$ cat config.mk
export PLATFORM = ihp-sg13g2
export DESIGN_NAME = msx_mouse_port
export DESIGN_NICKNAME = d
export VERILOG_FILES = /design/src/rtl/msx_mouse_port.sv
export SDC_FILE = /design/constraint.sdc
export NUM_CORES = 1
export LEC_CHECK = 0
export BUFFER_PORTS_ARGS = -buffer_cell sg13g2_buf_2
export CAP_MARGIN = 10
export CORE_ASPECT_RATIO = 1.1
export CORE_MARGIN = 35
export CORE_UTILIZATION = 60
export DETAILED_ROUTE_END_ITERATION = 7
export PLACE_DENSITY = 0.91
export SLEW_MARGIN = 0
export SYNTH_ARGS = -nofsm -noshare
export SYNTH_HDL_FRONTEND = slang
export SYNTH_SLANG_ARGS = --single-unit
$ cat constraint.sdc
create_clock -name clk_sys -period 3.3 [get_ports clk_sys]
set_clock_uncertainty 0.1 [all_clocks]
set_input_delay 0.33 -clock clk_sys [delete_from_list [all_inputs] [get_ports clk_sys]]
set_output_delay 0.33 -clock clk_sys [all_outputs]
set_load 0.01 [all_outputs]
$ cat src/rtl/msx_mouse_port.sv
// MSX general-purpose port adapter: host mouse deltas/buttons -> strobe-clocked
// 4-nibble MSX mouse protocol, or joystick pass-through, one instance per port.
module msx_mouse_port #(
  parameter int ACC_W       = 12,
  parameter int SCALE_SHIFT = 1,
  parameter int TIMEOUT     = 100000,
  parameter bit INVERT_X    = 1'b1,
  parameter bit INVERT_Y    = 1'b0
) (
  input  logic       clk_sys,
  input  logic       reset,
  input  logic [1:0] mode,
  input  logic       mouse_strobe,
  input  logic [8:0] mouse_dx,
  input  logic [8:0] mouse_dy,
  input  logic [1:0] mouse_btn,
  input  logic [5:0] joy_in,
  input  logic       msx_str,
  output logic [5:0] port_out,
  output logic       mouse_active,
  output logic [1:0] nibble_idx
);

  // Extended width for acc + delta - consumed so saturation sees the true sum.
  localparam int EW = ACC_W + SCALE_SHIFT + 10;
  localparam int CW = $clog2(TIMEOUT + 1);

  localparam logic [1:0] PH_X_HI = 2'd0;
  localparam logic [1:0] PH_X_LO = 2'd1;
  localparam logic [1:0] PH_Y_HI = 2'd2;
  localparam logic [1:0] PH_Y_LO = 2'd3;

  localparam logic signed [EW-1:0]    ACC_MAX  = EW'(2 ** (ACC_W - 1) - 1);
  localparam logic signed [EW-1:0]    ACC_MIN  = EW'(-(2 ** (ACC_W - 1)));
  localparam logic signed [ACC_W-1:0] SNAP_MAX = ACC_W'(127);
  localparam logic signed [ACC_W-1:0] SNAP_MIN = ACC_W'(-128);
  localparam logic [CW-1:0]           TMO_LOAD = CW'(TIMEOUT);
  localparam logic [CW-1:0]           TMO_ONE  = CW'(1);

  function automatic logic [ACC_W-1:0] sat_acc(input logic signed [EW-1:0] v);
    if (v > ACC_MAX)      sat_acc = ACC_MAX[ACC_W-1:0];
    else if (v < ACC_MIN) sat_acc = ACC_MIN[ACC_W-1:0];
    else                  sat_acc = v[ACC_W-1:0];
  endfunction

  function automatic logic [7:0] sat8(input logic signed [ACC_W-1:0] v);
    if (v > SNAP_MAX)      sat8 = 8'h7F;
    else if (v < SNAP_MIN) sat8 = 8'h80;
    else                   sat8 = v[7:0];
  endfunction

  logic                    r_s1, r_s2, r_s3;
  logic                    r_active;
  logic [1:0]              r_idx;
  logic [CW-1:0]           r_tmo;
  logic signed [ACC_W-1:0] r_acc_x, r_acc_y;
  logic [3:0]              r_snap_x_lo;
  logic [7:0]              r_snap_y;
  logic [3:0]              r_nibble;
  logic [5:0]              r_port;

  logic                    w_edge, w_take;
  logic signed [ACC_W-1:0] w_dx_ext, w_dy_ext, w_dx, w_dy, w_sh_x, w_sh_y;
  logic [7:0]              w_snap_x, w_snap_y;
  logic signed [EW-1:0]    w_add_x, w_add_y, w_cons_x, w_cons_y, w_sum_x, w_sum_y;

  assign w_edge = r_s2 ^ r_s3;
  assign w_take = r_active & w_edge & (r_idx == PH_X_HI);

  // mouse_strobe is a one-cycle valid with no ready: every delta is absorbed.
  assign w_dx_ext = {{(ACC_W-9){mouse_dx[8]}}, mouse_dx};
  assign w_dy_ext = {{(ACC_W-9){mouse_dy[8]}}, mouse_dy};
  assign w_dx     = INVERT_X ? -w_dx_ext : w_dx_ext;
  assign w_dy     = INVERT_Y ? -w_dy_ext : w_dy_ext;

  assign w_sh_x   = r_acc_x >>> SCALE_SHIFT;
  assign w_sh_y   = r_acc_y >>> SCALE_SHIFT;
  assign w_snap_x = sat8(w_sh_x);
  assign w_snap_y = sat8(w_sh_y);

  assign w_add_x  = mouse_strobe ? {{(EW-ACC_W){w_dx[ACC_W-1]}}, w_dx} : '0;
  assign w_add_y  = mouse_strobe ? {{(EW-ACC_W){w_dy[ACC_W-1]}}, w_dy} : '0;
  // Only the reported amount leaves the accumulator; the residual carries over.
  assign w_cons_x = w_take ? ({{(EW-8){w_snap_x[7]}}, w_snap_x} <<< SCALE_SHIFT) : '0;
  assign w_cons_y = w_take ? ({{(EW-8){w_snap_y[7]}}, w_snap_y} <<< SCALE_SHIFT) : '0;
  assign w_sum_x  = {{(EW-ACC_W){r_acc_x[ACC_W-1]}}, r_acc_x} + w_add_x - w_cons_x;
  assign w_sum_y  = {{(EW-ACC_W){r_acc_y[ACC_W-1]}}, r_acc_y} + w_add_y - w_cons_y;

  always_ff @(posedge clk_sys) begin
    if (reset) begin
      r_s1        <= 1'b0;
      r_s2        <= 1'b0;
      r_s3        <= 1'b0;
      r_active    <= 1'b0;
      r_idx       <= PH_X_HI;
      r_tmo       <= '0;
      r_acc_x     <= '0;
      r_acc_y     <= '0;
      r_snap_x_lo <= '0;
      r_snap_y    <= '0;
      r_nibble    <= '0;
      r_port      <= 6'h3F;
    end else begin
      r_s1 <= msx_str;
      r_s2 <= r_s1;
      r_s3 <= r_s2;

      case (mode)
        2'd1:    r_active <= 1'b0;
        2'd2:    r_active <= 1'b1;
        default: begin
          if (mouse_strobe)        r_active <= 1'b1;
          else if (joy_in != 6'h3F) r_active <= 1'b0;
        end
      endcase

      r_acc_x <= sat_acc(w_sum_x);
      r_acc_y <= sat_acc(w_sum_y);

      if (!r_active) begin
        r_idx <= PH_X_HI;
        r_tmo <= '0;
      end else if (w_edge) begin
        r_tmo <= TMO_LOAD;
        r_idx <= r_idx + 2'd1;
        case (r_idx)
          PH_X_HI: begin
            r_snap_x_lo <= w_snap_x[3:0];
            r_snap_y    <= w_snap_y;
            r_nibble    <= w_snap_x[7:4];
          end
          PH_X_LO: r_nibble <= r_snap_x_lo;
          PH_Y_HI: r_nibble <= r_snap_y[7:4];
          PH_Y_LO: r_nibble <= r_snap_y[3:0];
        endcase
      end else if (r_tmo != '0) begin
        r_tmo <= r_tmo - TMO_ONE;
        if (r_tmo == TMO_ONE) r_idx <= PH_X_HI;
      end

      r_port <= r_active ? {~mouse_btn, r_nibble} : joy_in;
    end
  end

  assign port_out     = r_port;
  assign mouse_active = r_active;
  assign nibble_idx   = r_idx;

endmodule
==> flow_metrics.env, run 1 <==
export IMPL_outcome="complete, but fails checks"
export IMPL_violations="fanout limit"
export IMPL_io_buffers=40
export IMPL_path_class="flip-flop to flip-flop"
export IMPL_slew_violations=0
export IMPL_grt_usage=0.0675
export IMPL_ys_ff_latch=69
export IMPL_cts_tree="done"
export IMPL_cts_max_level=4
export IMPL_worst_r2r_setup_slack_ps=210
export IMPL_final_nets=870
export IMPL_avgSynthCellArea_sq_um=13.6
export IMPL_vias=5548
export IMPL_power_uw=3610
export IMPL_grt_pass1_wl_mm=32.2
export IMPL_ant_nets=0
export IMPL_rr_startpoint="r_s2"
export IMPL_worstMarginPinSlew_ps=336
export IMPL_crit_arrival_ps=3190
export IMPL_worst_slew_margin_rel=0.866
export IMPL_whs_ps=47.7
export IMPL_metal2_length_mm=10.6
export IMPL_reg2reg_to="r_acc_y[10]"
export IMPL_area_growth_pct=11.6
export IMPL_max_freq_mhz=323
export IMPL_ys_warnings_count=1
export IMPL_fin_area_sq_um=11000
export IMPL_clock_sinks=69
export IMPL_first_pass_iters=5
export IMPL_crit_path_start_kind="flip-flop"
export IMPL_cts_buffer_depth=2
export IMPL_antenna_cells=0
export IMPL_die_x_um=192
export IMPL_drv_fanout=1
export IMPL_insertion_delay_ps=330
export IMPL_grt_ovfl_total=0
export IMPL_totalWireLength_mm=20.2
export IMPL_synthesis_area_sq_um=9860
export IMPL_start_util=0.629
export IMPL_avgRoutedWirePerCell_um=23.8
export IMPL_hold_depth=2
export IMPL_synth_top_area_frac=0.343
export IMPL_synth_flop_cell="dfrbpq_1"
export IMPL_die_area_sq_um=39300
export IMPL_placed_cell_area_sq_um=10500
export IMPL_grt_pass1_vias=5173
export IMPL_synth_common_cells="81 x a21oi_1, 71 x nor2_1, 69 x dfrbpq_1"
export IMPL_yosysMostFrequentCell="a21oi_1"
export IMPL_cap_violations=0
export IMPL_peakVddDrop_uv=4440
export IMPL_ys_types=37
export IMPL_rows=34
export IMPL_fin_crit_ps=3090
export IMPL_crit_fanout=8
export IMPL_tns_ps=0
export IMPL_clk_pin_slew_ps=30
export IMPL_tapCellCount=0
export IMPL_hold_path_class="primary input to flip-flop"
export IMPL_place_congestion=0.530
export IMPL_grt_setup_unrepaired="no"
export IMPL_cts_root_buffer="buf_4"
export IMPL_ioPinCount=41
export IMPL_place_detailed_hpwl_mm=16.0
export IMPL_layout_worst_path_cycle_share=0.937
export IMPL_routed_via_density=6.55
export IMPL_core_area_sq_um=15700
export IMPL_drtIter0Drc=463
export IMPL_drc=0
export IMPL_drive_above_1_share=0.0862
export IMPL_whs_endpoint="r_s2"
export IMPL_crit_required_ps=3390
export IMPL_cts_buffers_inserted=17
export IMPL_antenna_found_initial=0
export IMPL_synth_area_leaders="dfrbpq_1 34%, a21oi_1 7.5%, xnor2_1 6.6%"
export IMPL_grt_max_degree=17
export IMPL_p_leak_uw=0.350
export IMPL_reg2reg_depth=14
export IMPL_worstSetupEndpointType="flip-flop"
export IMPL_route_metal4_wl_mm=1.86
export IMPL_hold_viol=0
export IMPL_powerDensity_nw_per_um2=329
export IMPL_synth_seq_area_share=0.343
export IMPL_min_from="reset"
export IMPL_post_synth_top_area_cell="dfrbpq_1"
export IMPL_fp_dieH_um=204
export IMPL_netlist_instances=725
export IMPL_wl_metal3_mm=7.67
export IMPL_finalSetupViolCount=0
==> worst max-delay path, stage by stage, from the launching register on <==
cell,delay [ps]
dfrbpq_1,210
xor2_1,260
and3_1,300
buf_1,210
buf_1,210
nand2_2,130
mux2_1,170
xnor2_1,160
nor2_1,100
o21ai_1,250
a22oi_1,170
nor4_2,280
mux2_1,230
and3_1,90
nor3_1,90
==> cell type report <==
type	instances	area (sq um)
clock inverters	11	59.9
multi-input cells	568	5830
flip-flops and latches	69	3380
clock buffers	17	392
repair buffers	79	653
tie cells	69	501
inverters	34	185
fillers	753	4670
==> placed cells by master, fill, tap and decap left out, types with 24 or more instances in the layout <==
master	synthesis	layout
buf_1	34	38
buf_2	12	40
nand2_1	66	65
nor2_1	71	71
nor3_1	24	24
inv_1	34	45
xnor2_1	45	45
tiehi	1	69
dfrbpq_1	69	69
a221oi_1	27	27
a21oi_1	81	81
o21ai_1	58	58
==> registers in the layout, summed over array words and instances (netlist names) <==
| name | count |
|---|---|
| r_nibble | 4 |
| nibble_idx | 2 |
| r_s3 | 1 |
| r_tmo | 17 |
| mouse_active | 1 |
| r_s1 | 1 |
| port_out | 6 |
| r_snap_y | 8 |
| r_acc_y | 12 |
| r_snap_x_lo | 4 |
| r_acc_x | 12 |
| r_s2 | 1 |
==> routing by layer <==
metal	GRT usage	part of all wire	vias up
Metal1	-	-	2747
Metal2	0.185	0.53	2471
Metal3	0.0909	0.38	324
Metal4	0.00352	0.092	6
Metal5	0	0.0012	-
==> logic make-up (layout without fill, tap and decap cells) <==
family / count (synthesis) / after routing / synth area share
AO/OA/AOI/OAI: 195 / 195 / 0.202
XOR/XNOR: 61 / 61 / 0.0898
multiplexers: 12 / 12 / 0.0241
other: 1 / 69 / 0.000736
buffers and inverters: 87 / 141 / 0.0652
AND/OR/NAND/NOR: 300 / 300 / 0.275
flip-flops: 69 / 69 / 0.343
==> worst max-delay path by stage <==
stage,startpoint,end,slack (ps)
after floorplan,mouse_dx[1],r_acc_x[10],910
after global placement,r_s2,r_acc_x[0],440
after detailed placement,r_s2,r_acc_y[7],240
after CTS,r_s2,r_acc_y[7],210
after global routing,r_s2,r_acc_y[10],2
final,r_s2,r_acc_y[10],210
==> report_power, final <==
group          switching [uW]  total, uW  internal (uW)
registers                 114       1460           1350
logic                     892       1540            644
clock network             245        619            375
total                    1250       3610           2360
==> through the flow <==
step           utilization  setup WS [ps]  cells
2_1_floorplan            -            909    793
3_3_place_gp         0.672            441    817
3_5_place_dp         0.672            238    817
4_1_cts              0.700            205    845
5_1_grt              0.702           2.19    847
6_report             0.702            207    847
==> what timing repair did <==
| item | in CTS | in global routing |
|---|---|---|
| resized for setup | 0 | 1 |
| hold buffers | 0 | 0 |
| hold endpoints to repair | 0 | 0 |
| setup buffers | 0 | 2 |
| setup endpoints to repair | 0 | 13 |
No activity file was read; power rests on OpenSTA's default activity.
==> run 2: changes to the inputs <==
- CORE_UTILIZATION: 60 -> 40
- PLACE_DENSITY: 0.91 -> 0.68
==> flow_metrics.env, run 2 (synthesis results as in run 1) <==
export IMPL_peakVddDrop_uv=8850
export IMPL_fin_crit_ps=2860
export IMPL_worstSetupEndpointType="flip-flop"
export IMPL_grt_max_degree=17
export IMPL_cts_buffers_inserted=17
export IMPL_clk_pin_slew_ps=30
export IMPL_cts_root_buffer="buf_8"
export IMPL_cts_tree="done"
export IMPL_cts_hold_buf=0
export IMPL_crit_arrival_ps=2920
export IMPL_outcome="complete, but fails checks"
export IMPL_slew_violations=0
export IMPL_metal2_length_mm=10.1
export IMPL_post_place_cells=820
export IMPL_worstMarginPinSlew_ps=360
export IMPL_path_class="flip-flop to flip-flop"
export IMPL_crit_fanout=8
export IMPL_clock_sinks=69
export IMPL_tapCellCount=0
export IMPL_area_growth_pct=15.2
export IMPL_violations="fanout limit"
export IMPL_drc=0
export IMPL_route_metal4_wl_um=562
export IMPL_worst_slew_margin_rel=0.856
export IMPL_tns_ps=0
export IMPL_stdcell_count=848
export IMPL_grt_ovfl_total=0
export IMPL_routed_via_density=6.04
export IMPL_fin_util=0.479
export IMPL_drtIter0Drc=297
export IMPL_die_x_um=220
export IMPL_grt_pass1_vias=5074
export IMPL_powerDensity_nw_per_um2=351
export IMPL_power_share_clock=0.261
export IMPL_die_area_sq_um=51500
export IMPL_finalSetupViolCount=0
export IMPL_first_pass_iters=5
export IMPL_final_nets=871
export IMPL_reg2reg_depth=13
export IMPL_cap_violations=0
export IMPL_p_switching_uw=1260
export IMPL_max_freq_mhz=349
export IMPL_insertion_delay_ps=300
export IMPL_grt_setup_unrepaired="no"
export IMPL_postCtsSetupBuffers=0
export IMPL_cts_max_level=4
export IMPL_antenna_cells=0
export IMPL_place_congestion=0.503
export IMPL_p_leak_uw=0.824
export IMPL_p_sw_frac=0.317
export IMPL_cts_buffer_depth=2
export IMPL_seq_power_share=0.364
export IMPL_reg_largest_list="r_tmo: 17 flops, r_acc_x: 12 flops, r_acc_y: 12 flops"
export IMPL_place_detailed_hpwl_mm=15.1
export IMPL_drv_fanout=1
export IMPL_io_buffers=40
export IMPL_grt_usage=0.0496
export IMPL_grt_pass1_wl_mm=30.5
export IMPL_top_register="r_tmo"
export IMPL_ant_nets=0
export IMPL_hold_viol=0
export IMPL_largest_reg_flops=17
export IMPL_crit_required_ps=3360
export IMPL_avgRoutedWirePerCell_um=22.6
export IMPL_vias=5118
export IMPL_wl_metal3_mm=8.47
export IMPL_hold_depth=2
export IMPL_final_common_cell="a21oi_1"
export IMPL_drive_above_1_share=0.0837
export IMPL_final_cell_mix="81 x a21oi_1, 71 x nor2_1, 69 x dfrbpq_1, 69 x tiehi, 66 x nand2_1"
export IMPL_antenna_found_initial=0
export IMPL_ioPinCount=41
export IMPL_p_comb_frac=0.375
export IMPL_intPower_uw=2730
export IMPL_start_util=0.416
export IMPL_fp_dieH_um=235
export IMPL_core_area_sq_um=23700
export IMPL_crit_path_start_kind="flip-flop"
export IMPL_cts_resized=0
export IMPL_layout_worst_path_cycle_share=0.867
export IMPL_totalWireLength_mm=19.1
export IMPL_hold_path_class="primary input to flip-flop"
export IMPL_fin_area_sq_um=11400
export IMPL_whs_ps=90.2
export IMPL_placed_cell_area_sq_um=10500
export IMPL_fill_cells=1442
export IMPL_rows=42
-- run 2: cell types whose count changed in the layout (fill, tap and decap cells not counted), sizes merged --
cell / before / now
buf: 96 / 97
-- run 2: final timing paths --
check                           startpoint    endpoint  slack, ps
worst max-delay path                  r_s2  r_acc_y[7]        440
worst min register to register        r_s1        r_s2        160
worst min-delay path               msx_str        r_s1         90
worst max register to register        r_s2  r_acc_y[7]        440
-- run 2: cell type report --
| cell class | count | area (sq um) | area share |
|---|---|---|---|
| multi-input combinational | 568 | 5830 | 0.513 |
| tie | 69 | 501 | 0.0441 |
| clock inverter | 11 | 59.9 | 0.00527 |
| sequential | 69 | 3380 | 0.298 |
| inverter | 34 | 185 | 0.0163 |
| timing repair buffer | 80 | 653 | 0.0575 |
| clock buffer | 17 | 749 | 0.0660 |
-- run 2: metrics by stage --
step / setup WS (ps) / power [uW]
floorplan: 909 / 2660
global placement: 458 / 2920
detailed placement: 407 / 2930
CTS: 458 / 4000
global route: 139 / 4230
finish: 438 / 3990
-- run 2: worst max-delay path: stages (launching register included) --
cell      delay [ps]
dfrbpq_1         200
xor2_1           250
and3_1           280
buf_1            220
a221oi_1         130
nor4_2           270
nand3_1          190
nand4_1           90
a21o_1           150
a22oi_1          110
nor4_2           270
nand2_1          180
buf_1            180
a21oi_1           90
-- run 2: power groups by stage --
stage | Clock [uW] | Combinational [uW] | Sequential [uW]
4_1_cts | 1060 | 1490 | 1450
6_report | 1040 | 1490 | 1450
3_5_place_dp | 0 | 1470 | 1460
5_1_grt | 1100 | 1670 | 1470
2_1_floorplan | 0 | 1260 | 1400
3_3_place_gp | 0 | 1460 | 1460
-- run 2: metal layers --
metal	vias up	global-route usage	part of all wire
Metal1	2749	-	-
Metal2	2273	0.123	0.53
Metal3	96	0.0793	0.44
Metal4	0	0.000836	0.029
Metal5	-	0	0
==> run 3: changes to the inputs <==
- clock period: 3.3 -> 2.7 ns (I/O delays scaled with it)
==> flow_metrics.env, run 3 (synthesis results as in run 1) <==
export IMPL_cts_tree="done"
export IMPL_regArea_sq_um=3380
export IMPL_whs_endpoint="r_s2"
export IMPL_totalWireLength_mm=19.5
export IMPL_worstSetupEndpointType="flip-flop"
export IMPL_vias=5308
export IMPL_final_cell_mix="81 x a21oi_1, 69 x dfrbpq_1, 69 x tiehi"
export IMPL_fin_crit_ps=2490
export IMPL_grt_usage=0.0506
export IMPL_fin_area_sq_um=11800
export IMPL_die_x_um=220
export IMPL_reg2reg_to="r_acc_x[10]"
export IMPL_finalSetupViolCount=0
export IMPL_post_place_cells=842
export IMPL_drive_above_1_share=0.109
export IMPL_tapCellCount=0
export IMPL_violations="fanout limit"
export IMPL_routed_via_density=5.96
export IMPL_top_register="r_tmo"
export IMPL_insertion_delay_ps=300
export IMPL_wl_metal3_mm=8.75
export IMPL_antenna_cells=0
export IMPL_crit_path_start_kind="flip-flop"
export IMPL_hold_path_class="primary input to flip-flop"
export IMPL_clock_sinks=69
export IMPL_grt_pass1_wl_mm=31.4
export IMPL_reg2reg_depth=16
export IMPL_cts_root_buffer="buf_8"
export IMPL_final_nets=914
export IMPL_cts_max_level=4
export IMPL_outcome="complete, but fails checks"
export IMPL_rows=42
export IMPL_ioPinCount=41
export IMPL_crit_required_ps=2770
export IMPL_avgRoutedWirePerCell_um=21.9
export IMPL_final_common_cell="a21oi_1"
export IMPL_io_buffers=40
export IMPL_reg_largest_list="r_tmo: 17 flops, r_acc_x: 12 flops, r_acc_y: 12 flops"
export IMPL_cap_violations=0
export IMPL_core_area_sq_um=23700
export IMPL_place_detailed_hpwl_mm=15.2
export IMPL_grt_pass1_vias=5296
export IMPL_stdcell_count=891
export IMPL_route_metal4_wl_um=670
export IMPL_die_area_sq_um=51500
export IMPL_path_class="flip-flop to flip-flop"
export IMPL_powerDensity_nw_per_um2=423
export IMPL_max_freq_mhz=401
export IMPL_cts_buffers_inserted=17
export IMPL_peakVddDrop_uv=6160
export IMPL_worstMarginPinSlew_ps=319
export IMPL_worst_slew_margin_rel=0.873
export IMPL_place_congestion=0.508
export IMPL_cts_hold_buf=0
export IMPL_first_pass_iters=4
export IMPL_fill_cells=1431
export IMPL_hold_depth=2
export IMPL_fp_dieH_um=235
export IMPL_grt_max_degree=17
export IMPL_ant_nets=0
export IMPL_metal2_length_mm=10.1
export IMPL_rr_startpoint="r_s2"
export IMPL_largest_reg_flops=17
export IMPL_worst_r2r_setup_slack_ps=210
export IMPL_clk_pin_slew_ps=30
export IMPL_start_util=0.416
export IMPL_antenna_found_initial=0
export IMPL_p_leak_uw=0.799
export IMPL_multi_input_area_sq_um=5890
export IMPL_drv_fanout=1
export IMPL_placed_cell_area_sq_um=10700
export IMPL_slew_violations=0
export IMPL_drc=0
export IMPL_cts_buffer_depth=2
export IMPL_crit_arrival_ps=2560
export IMPL_layout_worst_path_cycle_share=0.924
export IMPL_crit_fanout=8
export IMPL_area_growth_pct=19.6
export IMPL_drtIter0Drc=289
export IMPL_min_from="reset"
export IMPL_hold_viol=0
export IMPL_grt_ovfl_total=0
[run 3: power by group]
part           switching, uW  internal, uW
registers                136          1650
logic                   1070           858
clock network            374           897
[run 3: worst max path at each step]
stage                  start          end  slack [ps]  cells after the start
6_report                r_s2  r_acc_x[10]         210                     16
4_1_cts        nibble_idx[0]   r_acc_x[4]          90                     14
3_3_place_gp     mouse_dx[1]   r_acc_x[0]          60                     14
2_1_floorplan    mouse_dx[1]  r_acc_x[10]         370                     15
5_1_grt                 r_s2   r_acc_y[6]         -50                     21
3_5_place_dp     mouse_dx[1]   r_acc_x[4]          10                     14
[run 3: final cells by class]
class | instances | share of cell area
clock buffer | 17 | 0.0636
clock inverter | 11 | 0.00508
inverter | 34 | 0.0157
multi-input combinational | 568 | 0.500
sequential | 69 | 0.287
tie | 69 | 0.0425
timing repair buffer | 123 | 0.0864
[run 3: what timing repair did]
item | 4_1_cts | 5_1_grt
gates resized for setup | 0 | 15
setup endpoints to repair | 0 | 23
setup buffers | 0 | 21
[run 3: stage by stage]
step	setup slack [ps]	TNS (ps)	hold WS, ps	utilization	power [uW]
after detailed placement	11.8	0	151	0.453	3620
after floorplan	369	0	146	-	3250
final	207	0	23.7	0.497	4990
after global routing	-48.0	-219	3.10	0.497	5290
after global placement	55.4	0	152	0.453	3610
after CTS	88.8	0	10.7	0.487	4930
[run 3: per-layer routing]
metal   track usage  up-vias  part of all wire
Metal1            -     2823                 -
Metal5            0        -                 0
Metal4            0        0             0.034
Metal2        0.125     2368              0.52
Metal3       0.0819      117              0.45
[run 3: critical path, cell delays in order, from the launching register on]
cell,delay [ps]
dfrbpq_1,210
xor2_1,150
buf_1,100
nand3_1,130
buf_8,120
buf_1,140
nor2_2,120
nand2b_1,140
a221oi_1,170
o21ai_1,100
o21ai_1,60
nor2b_1,170
a221oi_1,140
buf_1,120
or4_1,220
and4_1,110
nor3_2,60
